<file path="src/rtl/cache_mem_arbiter.sv">
// rtl/cache_mem_arbiter.sv - round-robin arbiter sharing one memory port between I-cache and D-cache
// One transaction outstanding at a time; a wait timeout aborts and still answers the requester.
module cache_mem_arbiter #(
  parameter int ADDR_W  = 32,
  parameter int DATA_W  = 128,
  parameter int TIMEOUT = 255
) (
  input  logic              clk,
  input  logic              rst_n,
  input  logic              c0_read,
  input  logic              c0_write,
  input  logic [ADDR_W-1:0] c0_addr,
  input  logic [DATA_W-1:0] c0_wdata,
  output logic              c0_resp,
  output logic [DATA_W-1:0] c0_rdata,
  input  logic              c1_read,
  input  logic              c1_write,
  input  logic [ADDR_W-1:0] c1_addr,
  input  logic [DATA_W-1:0] c1_wdata,
  output logic              c1_resp,
  output logic [DATA_W-1:0] c1_rdata,
  output logic              mem_read,
  output logic              mem_write,
  output logic [ADDR_W-1:0] mem_addr,
  output logic [DATA_W-1:0] mem_wdata,
  input  logic [DATA_W-1:0] mem_rdata,
  input  logic              mem_resp,
  output logic              error
);

  localparam int CNT_W = $clog2(TIMEOUT + 1);

  typedef enum logic [2:0] {IDLE, ISSUE, WAIT, RESP, ERROR} state_t;

  state_t            state;
  logic              last_grant;
  logic              gnt_id;
  logic              gnt_wr;
  logic [CNT_W-1:0]  cnt;
  logic [DATA_W-1:0] rdata_q;

  logic c0_bad, c1_bad, c0_req, c1_req, pick1;

  // A port driving read and write together is excluded from arbitration.
  assign c0_bad = c0_read & c0_write;
  assign c1_bad = c1_read & c1_write;
  assign c0_req = (c0_read | c0_write) & ~c0_bad;
  assign c1_req = (c1_read | c1_write) & ~c1_bad;
  assign pick1  = c1_req & (~c0_req | ~last_grant);

  always_ff @(posedge clk or negedge rst_n) begin
    if (!rst_n) begin
      state      <= IDLE;
      last_grant <= 1'b1;
      gnt_id     <= 1'b0;
      gnt_wr     <= 1'b0;
      cnt        <= '0;
      rdata_q    <= '0;
      c0_resp    <= 1'b0;
      c0_rdata   <= '0;
      c1_resp    <= 1'b0;
      c1_rdata   <= '0;
      mem_read   <= 1'b0;
      mem_write  <= 1'b0;
      mem_addr   <= '0;
      mem_wdata  <= '0;
      error      <= 1'b0;
    end else begin
      c0_resp  <= 1'b0;
      c1_resp  <= 1'b0;
      c0_rdata <= '0;
      c1_rdata <= '0;
      error    <= 1'b0;
      case (state)
        IDLE: begin
          if (c0_bad || c1_bad || mem_resp) error <= 1'b1;
          if (c0_req || c1_req) begin
            gnt_id     <= pick1;
            gnt_wr     <= pick1 ? c1_write : c0_write;
            mem_addr   <= pick1 ? c1_addr : c0_addr;
            mem_wdata  <= pick1 ? c1_wdata : c0_wdata;
            last_grant <= pick1;
            state      <= ISSUE;
          end
        end
        ISSUE: begin
          if (mem_resp) error <= 1'b1;
          mem_read  <= ~gnt_wr;
          mem_write <= gnt_wr;
          cnt       <= '0;
          state     <= WAIT;
        end
        WAIT: begin
          cnt <= cnt + 1'b1;
          if (mem_resp) begin
            mem_read  <= 1'b0;
            mem_write <= 1'b0;
            rdata_q   <= gnt_wr ? '0 : mem_rdata;
            state     <= RESP;
          end else if (cnt == CNT_W'(TIMEOUT - 1)) begin
            mem_read  <= 1'b0;
            mem_write <= 1'b0;
            rdata_q   <= '0;
            state     <= ERROR;
          end
        end
        RESP: begin
          if (mem_resp) error <= 1'b1;
          if (gnt_id) begin
            c1_resp  <= 1'b1;
            c1_rdata <= rdata_q;
          end else begin
            c0_resp  <= 1'b1;
            c0_rdata <= rdata_q;
          end
          state <= IDLE;
        end
        ERROR: begin
          // Answer the requester with zero data so its FSM cannot hang.
          error <= 1'b1;
          if (gnt_id) c1_resp <= 1'b1;
          else        c0_resp <= 1'b1;
          state <= IDLE;
        end
        default: state <= IDLE;
      endcase
    end
  end

endmodule

</file>
<file path="config.mk">
export PLATFORM = ihp-sg13g2
export DESIGN_NAME = cache_mem_arbiter
export DESIGN_NICKNAME = d
export VERILOG_FILES = /design/src/rtl/cache_mem_arbiter.sv
export SDC_FILE = /design/constraint.sdc
export NUM_CORES = 1
export LEC_CHECK = 0
export BUFFER_PORTS_ARGS = -buffer_cell sg13g2_buf_2
export CORE_ASPECT_RATIO = 1.25
export CORE_MARGIN = 22
export CORE_UTILIZATION = 30
export DETAILED_ROUTE_END_ITERATION = 8
export GPL_TIMING_DRIVEN = 0
export SLEW_MARGIN = 20
export SYNTH_ARGS = -nofsm -noshare
export SYNTH_HDL_FRONTEND = slang
export SYNTH_SLANG_ARGS = --single-unit
</file>
<file path="constraint.sdc">
create_clock -name clk -period 1.6 [get_ports clk]
set_input_delay 0.32 -clock clk [delete_from_list [all_inputs] [get_ports clk]]
set_output_delay 0.32 -clock clk [all_outputs]
set_load 0.1 [all_outputs]
</file>
<file path="ihp-sg13g2_excerpts/config.mk">
# Some lines of ihp-sg13g2/config.mk
# The design's config.mk overrides what is set with ?=.
export DONT_USE_CELLS += \
sg13g2_lgcp_1 \
sg13g2_sighold \
sg13g2_slgcp_1 \
sg13g2_dfrbp_2
export IO_PLACER_V ?= Metal2
export IO_PLACER_H ?= Metal3
export MIN_ROUTING_LAYER    ?= Metal2
export MAX_ROUTING_LAYER    ?= Metal5
</file>
<file path="ihp-sg13g2_excerpts/tech.lef">
# Some lines of ihp-sg13g2/lef/sg13g2_tech.lef
LAYER Metal1
  TYPE ROUTING ;
  DIRECTION HORIZONTAL ;
  PITCH 0.42 ;
  WIDTH 0.16 ;
END Metal1
LAYER Metal2
  TYPE ROUTING ;
  DIRECTION VERTICAL ;
  PITCH 0.48 ;
  WIDTH 0.20 ;
END Metal2
LAYER Metal3
  TYPE ROUTING ;
  DIRECTION HORIZONTAL ;
  PITCH 0.42 ;
  WIDTH 0.20 ;
END Metal3
LAYER Metal4
  TYPE ROUTING ;
  DIRECTION VERTICAL ;
  PITCH 0.48 ;
  WIDTH 0.20 ;
END Metal4
LAYER Metal5
  TYPE ROUTING ;
  DIRECTION HORIZONTAL ;
  PITCH 0.42 ;
  WIDTH 0.20 ;
END Metal5
# Some lines of ihp-sg13g2/lef/sg13g2_stdcell.lef
SITE CoreSite
  CLASS CORE ;
  SIZE 0.48 BY 3.78 ;
END CoreSite
</file>
<file path="ihp-sg13g2_excerpts/setRC.tcl">
# Some lines of ihp-sg13g2/setRC.tcl
# kohm/um and pF/um, for estimates until the routed wires are extracted.
set_layer_rc -layer Metal2 -resistance 2.53519E-03 -capacitance 1.69121E-04
set_layer_rc -layer Metal3 -resistance 1.54329E-03 -capacitance 1.82832E-04
set_layer_rc -layer Metal4 -resistance 6.31424E-04 -capacitance 1.66454E-04
set_layer_rc -layer Metal5 -resistance 6.84051E-04 -capacitance 8.57431E-05
set_wire_rc -signal -resistance 2.07259E-03 -capacitance 1.73072E-04
set_wire_rc -clock -resistance 2.48603E-03 -capacitance 1.44812E-04
</file>
<file path="ihp-sg13g2_excerpts/cells.lib">
/* An excerpt, not the whole library; the values are those that the flow read. It holds, for a
   selection of cell families, the type with the most instances after synthesis (run 1). It also
   covers part of the worst setup path after layout (run 1). Delay tables are given for some arcs of
   that path. The other tables are samples, cut to their first index points. Everything else is left
   out. */
/* ihp-sg13g2/lib/sg13g2_stdcell_typ_1p20V_25C.lib */
library (sg13g2_stdcell_typ_1p20V_25C) {
  delay_model : table_lookup;
  capacitive_load_unit (1,pf);
  leakage_power_unit : "1pW";
  time_unit : "1ns";
  voltage_unit : "1V";
  nom_temperature : 25;
  nom_voltage : 1.2;
  operating_conditions (sg13g2_stdcell_typ_1p20V_25C) {
    process : 1;
    temperature : 25;
    voltage : 1.2;
  }
  lu_table_template (TIMING_DELAY_7x7ds1) {
    variable_1 : input_net_transition;
    variable_2 : total_output_net_capacitance;
  }
  power_lut_template (passive_POWER_7x1ds1) {
    variable_1 : input_transition_time;
  }
  cell (sg13g2_a22oi_1) {
    area : 10.8486;
    cell_leakage_power : 138.865;
    pin (Y) {
      direction : "output";
      function : "!((A1*A2)+(B1*B2))";
    }
    pin (A1) {
      direction : "input";
      capacitance : 0.00310361;
      rise_capacitance : 0.00308057;
      fall_capacitance : 0.00312665;
    }
    pin (A2) {
      direction : "input";
      capacitance : 0.00309569;
      rise_capacitance : 0.00314706;
      fall_capacitance : 0.00304433;
    }
    pin (B1) {
      direction : "input";
      capacitance : 0.00303787;
      rise_capacitance : 0.00317505;
      fall_capacitance : 0.0029007;
    }
    pin (B2) {
      direction : "input";
      capacitance : 0.00301539;
      rise_capacitance : 0.00307879;
      fall_capacitance : 0.002952;
    }
  }
  cell (sg13g2_and2_1) {
    area : 9.072;
    cell_leakage_power : 137.61;
    pin (X) {
      direction : "output";
      function : "(A*B)";
    }
    pin (A) {
      direction : "input";
      capacitance : 0.00254256;
      rise_capacitance : 0.00254437;
      fall_capacitance : 0.00254074;
    }
    pin (B) {
      direction : "input";
      capacitance : 0.00253612;
      rise_capacitance : 0.0025895;
      fall_capacitance : 0.00248274;
    }
  }
  cell (sg13g2_buf_2) {
    area : 9.072;
    pin (X) {
      direction : "output";
      function : "A";
      timing () {
        related_pin : "A";
        timing_sense : positive_unate;
        timing_type : combinational;
        cell_rise (TIMING_DELAY_7x7ds1) {
          index_1 ("0.0186, 0.0966, 0.174, 0.3294, 0.6408, 1.263, 2.5074");
          index_2 ("0.001, 0.0468, 0.078, 0.1296, 0.216, 0.36, 0.6");
          values ( \
            "0.0560683, 0.126202, 0.169967, 0.241918, 0.362315, 0.562233, 0.895548", \
            "0.0935084, 0.164723, 0.20844, 0.280341, 0.400506, 0.601202, 0.934418", \
            "0.117733, 0.190429, 0.234213, 0.306203, 0.42641, 0.626761, 0.960431", \
            "0.152792, 0.229717, 0.272788, 0.344359, 0.46425, 0.664215, 0.997503", \
            "0.200937, 0.287749, 0.330368, 0.401223, 0.520785, 0.719891, 1.05289", \
            "0.26609, 0.368462, 0.411913, 0.48229, 0.601108, 0.800279, 1.13212", \
            "0.354724, 0.48041, 0.528316, 0.600564, 0.719995, 0.917843, 1.24889" \
          );
        }
      }
    }
    pin (A) {
      direction : "input";
      capacitance : 0.00261926;
      rise_capacitance : 0.002663;
      fall_capacitance : 0.00257552;
    }
  }
  cell (sg13g2_dfrbpq_1) {
    area : 48.9888;
    cell_leakage_power : 510.516;
    pin (Q) {
      direction : "output";
      function : "IQ";
      timing () {
        related_pin : "CLK";
        timing_sense : non_unate;
        timing_type : rising_edge;
        cell_rise (TIMING_DELAY_7x7ds1) {
          index_1 ("0.0186, 0.0966, 0.174, 0.3294, 0.6408, 1.263, 2.5074");
          index_2 ("0.001, 0.0234, 0.039, 0.0648, 0.108, 0.18, 0.3");
          values ( \
            "0.156312, 0.221556, 0.264872, 0.336742, 0.456284, 0.655461, 0.98727", \
            "0.193883, 0.259702, 0.303134, 0.374646, 0.494267, 0.693571, 1.02603", \
            "0.219552, 0.28525, 0.328671, 0.400172, 0.519756, 0.718981, 1.05283", \
            "0.258003, 0.323679, 0.367198, 0.438686, 0.558207, 0.75734, 1.0894", \
            "0.313349, 0.378983, 0.422406, 0.494019, 0.613563, 0.812697, 1.14462", \
            "0.389671, 0.455303, 0.498808, 0.570266, 0.689911, 0.889149, 1.22102", \
            "0.492522, 0.55849, 0.601935, 0.673454, 0.793027, 0.992345, 1.32417" \
          );
        }
      }
    }
    pin (CLK) {
      direction : "input";
      capacitance : 0.00276968;
      rise_capacitance : 0.00296935;
      fall_capacitance : 0.00253673;
      internal_power () {
        rise_power (passive_POWER_7x1ds1) {
          index_1 ("0.0186, 0.0966");
          values ( \
            "0.0110468, 0.0106605" \
          );
        }
      }
    }
    pin (D) {
      direction : "input";
      capacitance : 0.00141962;
      rise_capacitance : 0.00140953;
      fall_capacitance : 0.00142972;
    }
    pin (RESET_B) {
      direction : "input";
      capacitance : 0.00508666;
      rise_capacitance : 0.00509659;
      fall_capacitance : 0.00507838;
    }
    ff (IQ,IQN) {
      clear : "RESET_B'";
      clocked_on : "CLK";
      next_state : "D";
    }
  }
  cell (sg13g2_nand2_1) {
    area : 7.2576;
    cell_leakage_power : 81.2456;
    pin (Y) {
      direction : "output";
      function : "!(A*B)";
    }
    pin (A) {
      direction : "input";
      capacitance : 0.00288593;
      rise_capacitance : 0.00292764;
      fall_capacitance : 0.00284422;
    }
    pin (B) {
      direction : "input";
      capacitance : 0.00297812;
      rise_capacitance : 0.00309603;
      fall_capacitance : 0.0028602;
    }
  }
  cell (sg13g2_nor3_2) {
    area : 16.3296;
    pin (Y) {
      direction : "output";
      function : "!(A+B+C)";
      timing () {
        related_pin : "A";
        timing_sense : negative_unate;
        timing_type : combinational;
        cell_rise (TIMING_DELAY_7x7ds1) {
          index_1 ("0.0186, 0.0966, 0.174, 0.3294, 0.6408, 1.263, 2.5074");
          index_2 ("0.001, 0.0468, 0.078, 0.1296, 0.216, 0.36, 0.6");
          values ( \
            "0.0698204, 0.274513, 0.411829, 0.638429, 1.01783, 1.65016, 2.70379", \
            "0.0948904, 0.301871, 0.439684, 0.66699, 1.04692, 1.67923, 2.73304", \
            "0.109775, 0.323608, 0.461461, 0.688967, 1.06903, 1.70201, 2.75691", \
            "0.128533, 0.362803, 0.502901, 0.731004, 1.11134, 1.74478, 2.79978", \
            "0.149125, 0.428172, 0.57874, 0.814054, 1.19694, 1.83053, 2.88534", \
            "0.168562, 0.527175, 0.698296, 0.957682, 1.35908, 2.00138, 3.05584", \
            "0.199321, 0.666973, 0.881741, 1.18385, 1.63132, 2.31513, 3.39595" \
          );
        }
      }
    }
    pin (A) {
      direction : "input";
      capacitance : 0.00575969;
      rise_capacitance : 0.00569391;
      fall_capacitance : 0.00582547;
    }
    pin (B) {
      direction : "input";
      capacitance : 0.0057518;
      rise_capacitance : 0.00575015;
      fall_capacitance : 0.00575344;
    }
    pin (C) {
      direction : "input";
      capacitance : 0.00557185;
      rise_capacitance : 0.00574315;
      fall_capacitance : 0.00540054;
    }
  }
  cell (sg13g2_o21ai_1) {
    area : 9.072;
    cell_leakage_power : 126.64;
    pin (Y) {
      direction : "output";
      function : "!((A1+A2)*B1)";
    }
    pin (A1) {
      direction : "input";
      capacitance : 0.00337155;
      rise_capacitance : 0.00346418;
      fall_capacitance : 0.00327892;
    }
    pin (A2) {
      direction : "input";
      capacitance : 0.0033406;
      rise_capacitance : 0.00352754;
      fall_capacitance : 0.00315366;
    }
    pin (B1) {
      direction : "input";
      capacitance : 0.00320963;
      rise_capacitance : 0.00329962;
      fall_capacitance : 0.00311964;
    }
  }
}
</file>
# == Cells and area after synthesis (run 1), for the excerpt's cell types ==
# synth_cell_usage
cell_type,count,area_um2
dfrbpq_1,563,27580.7
nand2_1,459,3331.2
and2_1,259,2349.6
a22oi_1,163,1768.3
o21ai_1,137,1242.9
buf_2,56,508.0
nor3_2,2,32.7
other types (26),251,3115.3
all cells,1890,39928.8

# == Slew, load and delay along the final worst setup path (run 1) ==
# With extracted wires. A load is pins plus wire; the timer also models wire resistance, so a delay can differ from the table's value at that load.
# layout_path_start
kind,flip-flop to flip-flop
launch_clock_arrival_ns,0.3330
# layout_arcs
cell_type,pins,edge_in_out,input_wire_delay_ns,input_slew_ns,fanout,output_load_pF,arc_delay_ns,out_arrival_ns
dfrbpq_1,CLK -> Q,rise -> rise,0.0000,0.0285,2,0.0087,0.1834,0.5163
buf_4,A -> X,rise -> rise,0.0001,0.0450,3,0.0183,0.0991,0.6155
buf_4,A -> X,rise -> rise,0.0001,0.0356,8,0.0467,0.1170,0.7327
inv_4,A -> Y,rise -> fall,0.0005,0.0615,2,0.0080,0.0303,0.7635
buf_4,A -> X,fall -> fall,0.0000,0.0193,8,0.0460,0.0935,0.8570
nor3_2,A -> Y,fall -> rise,0.0010,0.0486,2,0.0106,0.1224,0.9804
buf_2,A -> X,rise -> rise,0.0001,0.1107,3,0.0433,0.1632,1.1436
buf_4,A -> X,rise -> rise,0.0002,0.0980,8,0.0756,0.1712,1.3151
buf_4,A -> X,rise -> rise,0.0016,0.0922,3,0.0508,0.1498,1.4664
buf_2,A -> X,rise -> rise,0.0039,0.0675,8,0.0449,0.1468,1.6171
and2_1,B -> X,rise -> rise,0.0003,0.1003,1,0.0037,0.1112,1.7285
# layout_path_end
t_arrival_ns,1.7286
required_time_ns,1.8161
path_slack_ns,0.0876

==> impl_metrics.csv, run 1 <==
group,metric,value,unit
status,status,"finished, violations left",
status,violations,"fanout limit",
synth,synth_area_leaders,"dfrbpq_1 (69%), nand2_1 (8.3%), and2_1 (5.9%), a22oi_1 (4.4%), o21ai_1 (3.1%)",
hold_path,min_path_type,"in -> reg",
power_and_ir_drop,leakage,5.29,uW
setup_path,endpoint_kind,"flop",
sta,setup_viol,0,
sta,slew_headroom,87.8,%
sta,holdWs,0.141,ns
sta,drv_fanout,1,
routing,via_per_inst,5.75,
sta,tns,0,ns
sta,fin_ws,0.0876,ns
synth,syn-cell-area,39900,um2
synth,synthDistinctLibCells,33,
cts,postCtsHoldBufs,0,
final_layout,layout_commonest_cell,"buf_2",
setup_path,critPathMaxFanout,8,
synth,synth_top_area_share,69.1,%
placement,dp_slack,-0.977,ns
global_routing,track_usage,9.97,%
cts,htree_levels,4,
run,maxCapViolCount,0,
floorplanning,nWellTaps,0,
sta,fmax,0.661,GHz
setup_path,cp.arrival,1.73,ns
setup_path,worstPathCellList,"buf_4 -> buf_4 -> inv_4 -> buf_4 -> nor3_2 -> buf_2 -> buf_4 -> buf_4 -> buf_2 -> and2_1",
floorplanning,dieArea,167000,um2
global_routing,grt_pass1_wl,176000,um
placement,hpwl,110000,um
synth,syn_area_per_cell,21.1,um2
synth,synth_seq_area_share,69.1,%
sta,slew_violations,0,
routing,vias,17700,
hold_path,hold_path_depth,3,
routing,routed_wl,132000,um
routing,wl_per_cell,43.0,um
floorplanning,die_h,452,um
synth,yosysWarnings,1,
synth,syn_nets,2345,
final_layout,drive_gt1_share,38.1,%
floorplanning,initial_utilization,30.3,%
final_layout,nets,3527,
sta,period_share,94.5,%
power_and_ir_drop,ir_drop,31.2,mV
setup_path,critPathKind,"reg -> reg",
global_routing,grt_pass1_vias,18300,
final_layout,most-common-layout-cells,"buf_2 (971), dfrbpq_1 (563), nand2_1 (459)",
power_and_ir_drop,powerDensity,1070,nW/um2
setup_path,slowest_stage,"dfrbpq_1",
setup_path,cpMostUsedCell,"buf_4",
setup_path,cp-start-kind,"flop",
synth,ys_ff_latch,563,
floorplanning,rows,107,
routing,first_iter_violations,900,
cts,root_buffer,"buf_16",
floorplanning,ios,876,
cts,insertion_delay,0.34,ns
placement,io_buffers,874,
floorplanning,die_w,370,um
cts,cts_tree,"done",
final_layout,diodes,0,
setup_path,critPathMaxStageDelay,0.18,ns
floorplanning,core-area,132000,um2
routing,drt-pass1-iter-count,5,
cts,clkSlewWorstSetupHoldPaths,0.03,ns
cts,clock-sinks,563,
synth,synth_largest_area_cell,"dfrbpq_1",
final_layout,syn2layout_area_growth,36.0,%
setup_path,worst_ep_required_time,1.82,ns
global_routing,antenna_found_initial,0,
routing,drc_errors,0,
global_routing,grt_overflow,0,
synth,syn_inst,1890,
sta,hold_viol,0,
sta,worst_slew_pin_slew,0.307,ns
sta,fin_worst_skew,0.0125,ns
sta,period_needed,1.51,ns
cts,numCtsBuffers,88,
placement,place.gp.congestion,0.684,
global_routing,grt_max_degree,17,
routing,ant_nets,0,
setup_path,r2r_cells,10,
cts,cts_buffer_depth,3,
[worst max-delay path: cells and delay by family (launching register included)]
family | cells | cell delay [ns]
flops | 1 | 0.18
simple gates | 2 | 0.23
buf+inv | 8 | 0.97
[report_power, final]
group	total (uW)	internal [uW]	switching (uW)
clock	13300	8880	4370
sequential	26000	24500	1440
combinational	18900	4990	13900
[state kept, by name (all words and copies together), names as in the netlist, 3 cells and up]
signal,cells
c0_rdata,128
mem_wdata,128
state,3
cnt,8
c1_rdata,128
mem_addr,32
rdata_q,128
[Yosys cell counts (all sizes together)]
library cell and n:
or4 1, a21o 5, a22oi 163, dfrbpq 563, and2 259, nand3 2, buf 120, nor2 8
or2 1, and4 1, a21oi 7, xor2 4, inv 133, nand2b 5, mux2 4, nor4 1
o21ai 137, nand2 459, xnor2 1, nor3 8, and3 1, or3 1, nand4 2, a221oi 2
nor2b 2
[final timing paths]
check	startpoint	end	slack, ns
hold / removal	c1_wdata[121]	mem_wdata[121]	0.14
min in group asynchronous	rst_n	cnt[5]	0.55
hold reg to reg	rdata_q[112]	c0_rdata[112]	0.27
setup reg to reg	state[1]	c1_rdata[110]	0.09
max in group asynchronous	rst_n	rdata_q[44]	0.17
setup / recovery	state[1]	c1_rdata[110]	0.09
[cell families after synthesis]
logic type / share of synthesized area [%]
AND/OR/NAND/NOR: 15.1
XOR/XNOR: 0.182
flip-flops: 69.1
multiplexers: 0.182
buffers and inverters: 7.54
AO/OA/AOI/OAI: 7.95
[metrics by stage]
stage	std cells	util [%]	area [um2]	power [uW]
after floorplan	1890	-	39900	38900
after global placement	2764	36.3	47900	44400
after detailed placement	2978	37.5	49400	44800
after CTS	3079	41.1	54200	58300
after global routing	3080	41.2	54300	60000
final	3080	41.2	54300	58100
[metal layers]
layer	wire length, um	global-route usage (%)
Metal2	67500	24.0
Metal3	59500	16.1
Metal4	5160	0.560
Metal5	79	0.0204
[layout make-up]
type / instances / area [um2]
Multi-Input combinational cell: 1074 / 9350
Buffer: 120 / 2310
Inverter: 133 / 729
Fill cell: 7856 / 77500
Sequential cell: 563 / 27600
Timing Repair Buffer: 1092 / 9890
Clock buffer: 98 / 4450
[what timing repair did]
item | CTS | global route
hold endpoints to repair | 0 | 0
setup buffers | 3 | 1
setup endpoints to repair | 455 | 320
gates resized for setup | 88 | 26
pin swaps | 1 | 1
No activity file was read; power rests on OpenSTA's default activity.
==> run 2, diff against run 1 <==
Settings changed: CORE_ASPECT_RATIO 1.25 to not set.
Clock period 1.6 ns to 1.76 ns, I/O delays scaled along.
==> impl_metrics.csv, run 2 (synthesis results as in run 1) <==
group,metric,value,unit
setup_path,cp.arrival,1.87,ns
sta,period_share,94.2,%
setup_path,critPathMaxFanout,8,
final_layout,drive_gt1_share,37.6,%
global_routing,grt_pass1_wl,167000,um
power_and_ir_drop,pwr-share-clk,23.0,%
cts,htree_levels,4,
routing,drc_errors,0,
setup_path,cp-start-kind,"flop",
floorplanning,initial_utilization,30.2,%
power_and_ir_drop,powerDensity,966,nW/um2
power_and_ir_drop,internal_power,34800,uW
sta,hold_viol,0,
cts,cts_tree,"done",
routing,ant_nets,0,
placement,hpwl,102000,um
final_layout,diodes,0,
setup_path,worst_ep_required_time,1.97,ns
sta,rsz0062_at_grt,"no",
floorplanning,die_w,409,um
routing,vias,17600,
power_and_ir_drop,switching_power,17500,uW
floorplanning,dieArea,167000,um2
global_routing,grt_pass1_vias,18700,
floorplanning,ios,876,
final_layout,syn2layout_area_growth,35.6,%
sta,slew_violations,0,
final_layout,seq_area,27600,um2
cts,insertion_delay,0.33,ns
power_and_ir_drop,leakage,5.32,uW
status,violations,"fanout limit",
sta,holdWs,0.177,ns
setup_path,endpoint_kind,"flop",
sta,worst_slew_pin_slew,0.292,ns
cts,clkSlewWorstSetupHoldPaths,0.03,ns
sta,drv_fanout,1,
final_layout,multi_input_comb_area,9340,um2
floorplanning,rows,96,
floorplanning,die_h,409,um
routing,drt-pass1-iter-count,4,
cts,cts_buffer_depth,3,
cts,numCtsBuffers,88,
cts,clock-sinks,563,
global_routing,grt_overflow,0,
hold_path,min_path_type,"in -> reg",
sta,fin_worst_skew,0.00701,ns
cts,root_buffer,"buf_16",
final_layout,stdcell_area,54100,um2
setup_path,critPathKind,"reg -> reg",
global_routing,track_usage,9.23,%
power_and_ir_drop,p_seq_share,45.0,%
placement,place.gp.congestion,0.648,
global_routing,antenna_found_initial,2,
status,status,"finished, violations left",
global_routing,grt_max_degree,17,
routing,wl_per_cell,39.9,um
routing,wl_metal3,56700,um
sta,period_needed,1.66,ns
final_layout,layout_commonest_cell,"buf_2",
routing,via_per_inst,5.72,
final_layout,most-common-layout-cells,"buf_2 (969), dfrbpq_1 (563), nand2_1 (459)",
routing,routed_wl,123000,um
power_and_ir_drop,switching_share,33.4,%
placement,dpl_cell_area,49400,um2
routing,drt-metal2-wl,63400,um
cts,postCtsHoldBufs,0,
sta,setup_viol,0,
final_layout,nets,3523,
placement,io_buffers,874,
routing,dr_wl_metal4,2470,um
power_and_ir_drop,p_comb_share,32.0,%
run,maxCapViolCount,0,
floorplanning,core-area,132000,um2
final_layout,finalCoreUtilization,41.0,%
sta,fmax,0.603,GHz
floorplanning,nWellTaps,0,
power_and_ir_drop,ir_drop,47.6,mV
routing,first_iter_violations,960,
final_layout,fillCellCount,7885,
sta,slew_headroom,88.4,%
==> run 2: cell types whose count changed in the layout (fill, tap and decap cells not counted), sizes merged <==
cell,before,now
buf,1310,1306
==> run 2: power by group through the flow <==
stage               Combinational, uW  Sequential [uW]  Clock, uW
finish                          16700            23500      12000
global route                    17600            23800      12600
CTS                             16800            23500      12100
detailed placement              16700            23600          0
global placement                16000            24000          0
floorplan                        4350            31000          0
==> run 2: worst paths after layout <==
path / start / to / slack (ns) / cells after the start
setup / recovery: state[1] / mem_addr[15] / 0.10 / 12
hold / removal: c1_wdata[35] / mem_wdata[35] / 0.18 / 3
setup reg to reg: state[1] / mem_addr[15] / 0.10 / 12
hold reg to reg: rdata_q[90] / c0_rdata[90] / 0.27 / 1
max in group asynchronous: rst_n / c0_rdata[4] / 0.20 / 6
min in group asynchronous: rst_n / cnt[3] / 0.54 / 2
==> run 2: worst max-delay path, stage by stage, from the launching register on <==
cell and delay (ns):
dfrbpq_1 0.19, buf_4 0.10, buf_2 0.14, nor3_1 0.07, o21ai_1 0.05, buf_4 0.14
buf_4 0.14, buf_8 0.11, buf_4 0.15, buf_8 0.10, buf_1 0.16, a22oi_1 0.13
nand2_1 0.05
==> run 2: cell type report <==
type	instances	area share (%)
Timing Repair Buffer	1088	18.0
Buffer	120	4.24
Inverter	133	1.35
Multi-Input combinational cell	1074	17.3
Clock buffer	98	8.21
Sequential cell	563	50.9
==> run 2: per-stage QoR <==
step / power [uW] / cells / setup slack (ns) / TNS (ns)
CTS: 52500 / 3077 / 0.000997 / 0
global placement: 40000 / 2764 / -5.82 / -3085.41
floorplan: 35300 / 1890 / 0.593 / 0
detailed placement: 40400 / 2973 / -0.905 / -211.32
finish: 52300 / 3076 / 0.102 / 0
global route: 54100 / 3076 / 0.00424 / 0
==> run 2: what timing repair did <==
| item | CTS | global route |
|---|---|---|
| setup endpoints to repair | 409 | 317 |
| setup buffers | 6 | 0 |
| pin swaps | 3 | 0 |
| gates resized for setup | 43 | 31 |
==> run 2: routing by layer <==
| metal | GRT usage, % | vias up | part of all wire [%] |
|---|---|---|---|
| Metal1 | - | 8942 | - |
| Metal2 | 22.0 | 8326 | 52 |
| Metal3 | 15.4 | 315 | 46 |
| Metal4 | 0.0960 | 4 | 2.0 |
| Metal5 | 0 | - | 0.029 |
==> run 3, diff against run 2 <==
Settings changed: REMOVE_ABC_BUFFERS set to 1.
==> impl_metrics.csv, run 3 (synthesis results as in run 1) <==
group,metric,value,unit
status,status,"finished, violations left",
status,violations,"fanout limit, setup timing",
routing,via_per_inst,5.84,
setup_path,critPathMaxStageDelay,0.37,ns
placement,place.gp.congestion,0.654,
global_routing,grt_max_degree,17,
floorplanning,core-area,132000,um2
power_and_ir_drop,leakage,5.30,uW
sta,slew_headroom,88.5,%
placement,dp_slack,-0.648,ns
floorplanning,initial_utilization,30.2,%
routing,vias,18300,
sta,rsz0062_at_grt,"no",
placement,hpwl,108000,um
cts,clock-sinks,563,
global_routing,track_usage,9.74,%
cts,clkSlewWorstSetupHoldPaths,0.03,ns
sta,period_needed,1.81,ns
sta,fmax,0.554,GHz
final_layout,syn2layout_area_growth,35.0,%
sta,hold_viol,0,
cts,insertion_delay,0.36,ns
cts,cts_buffer_depth,3,
sta,fin_ws,-0.0463,ns
routing,drt-pass1-iter-count,5,
setup_path,crit_family,"buffers and inverters",
setup_path,worst_ep_required_time,2.00,ns
routing,wl_per_cell,42.1,um
power_and_ir_drop,powerDensity,956,nW/um2
setup_path,worst-path-buf-inv,5,
power_and_ir_drop,power,51600,uW
final_layout,stdcell_area,53900,um2
floorplanning,rows,96,
placement,dpl_cell_area,47600,um2
final_layout,drive_gt1_share,33.2,%
sta,setup_viol,1,
setup_path,critPathKind,"reg -> reg",
sta,drv_fanout,1,
routing,first_iter_violations,1014,
routing,ant_nets,0,
setup_path,critPathMaxFanout,8,
final_layout,fillCellCount,7933,
global_routing,antenna_found_initial,10,
sta,worst_slew_pin_slew,0.288,ns
cts,cts_tree,"done",
floorplanning,die_w,409,um
cts,htree_levels,4,
placement,io_buffers,875,
cts,root_buffer,"buf_16",
setup_path,cp.arrival,2.05,ns
sta,fin_worst_skew,0.0466,ns
routing,drc_errors,0,
sta,period_share,103,%
power_and_ir_drop,ir_drop,22.3,mV
global_routing,grt_pass1_vias,18400,
floorplanning,dieArea,167000,um2
global_routing,grt_pass1_wl,174000,um
global_routing,grt_overflow,0,
setup_path,cp-start-kind,"flop",
setup_path,endpoint_kind,"flop",
floorplanning,ios,876,
run,maxCapViolCount,0,
floorplanning,die_h,409,um
placement,post-place-cells,2928,
final_layout,layout_commonest_cell,"buf_2",
hold_path,min_path_type,"in -> reg",
final_layout,nets,3574,
setup_path,slowest_stage,"dlygate4sd3_1",
final_layout,most-common-layout-cells,"buf_2 (928), dfrbpq_1 (563), nand2_1 (459)",
floorplanning,nWellTaps,0,
sta,tns,-0.0463,ns
setup_path,worstPathCellList,"buf_2 -> or3_1 -> a221oi_1 -> buf_2 -> buf_1 -> buf_1 -> a22oi_1 -> nand2_1 -> dlygate4sd3_1",
cts,numCtsBuffers,88,
routing,routed_wl,132000,um
sta,slew_violations,0,
final_layout,stdcell_count,3130,
-- run 3: changes by cell type in the layout (fill, tap and decap cells not counted) --
cell	previous run	this run
antennanp	0	3
dlygate4sd3_1	0	99
buf_8	50	2
buf_4	18	5
buf_16	113	98
buf_2	969	928
buf_1	156	225
-- run 3: layout make-up --
class | count | area [um2] | share of cell area (%)
sequential | 563 | 27600 | 51.2
multi-input combinational | 1074 | 9340 | 17.3
antenna | 3 | 16.3 | 0.0303
clock buffer | 98 | 4450 | 8.25
timing repair buffer | 1259 | 11800 | 21.9
inverter | 133 | 729 | 1.35
-- run 3: final timing paths --
| kind | startpoint | end | slack (ns) | cells after the start |
|---|---|---|---|---|
| max | state[1] | mem_wdata[16] | -0.05 | 9 |
| min | mem_rdata[57] | rdata_q[57] | 0.16 | 3 |
| max reg2reg | state[1] | mem_wdata[16] | -0.05 | 9 |
| min reg2reg | rdata_q[94] | c0_rdata[94] | 0.26 | 1 |
| max in group asynchronous | rst_n | rdata_q[58] | 0.12 | 7 |
| min in group asynchronous | rst_n | c1_rdata[63] | 0.51 | 2 |
-- run 3: where the power goes --
group          internal [uW]  switching, uW  total, uW
Combinational           3580          12300      15900
Clock                   8080           4030      12100
Sequential             22300           1300      23600
Total                  33900          17600      51600
-- run 3: what timing repair did --
action                     4_1_cts  5_1_grt
resized for setup               41       22
hold endpoints to repair         0       92
gates cloned                     0        0
pin swaps                        1        0
setup buffers                    5        0
hold buffers                     0       99
setup endpoints to repair      383      141
-- run 3: per-stage QoR --
step	hold slack, ns	utilization, %
after floorplan	0.258	-
after global placement	0.267	34.5
after detailed placement	0.269	36.0
after CTS	0.0814	39.5
after global routing	0.000889	40.8
final	0.164	40.8
-- run 3: tightest hold or removal path, stage by stage --
cell and delay [ns]:
buf_2 0.06, nand2_1 0.03, o21ai_1 0.03
-- run 3: routing by layer --
metal	wire length (um)	share of wire (%)	vias to the layer above	track usage, %
Metal4	4240	3.2	18	0.346
Metal3	63100	48	479	16.7
Metal5	148	0.11	-	0
Metal2	64200	49	8727	22.5
Metal1	-	-	9058	-
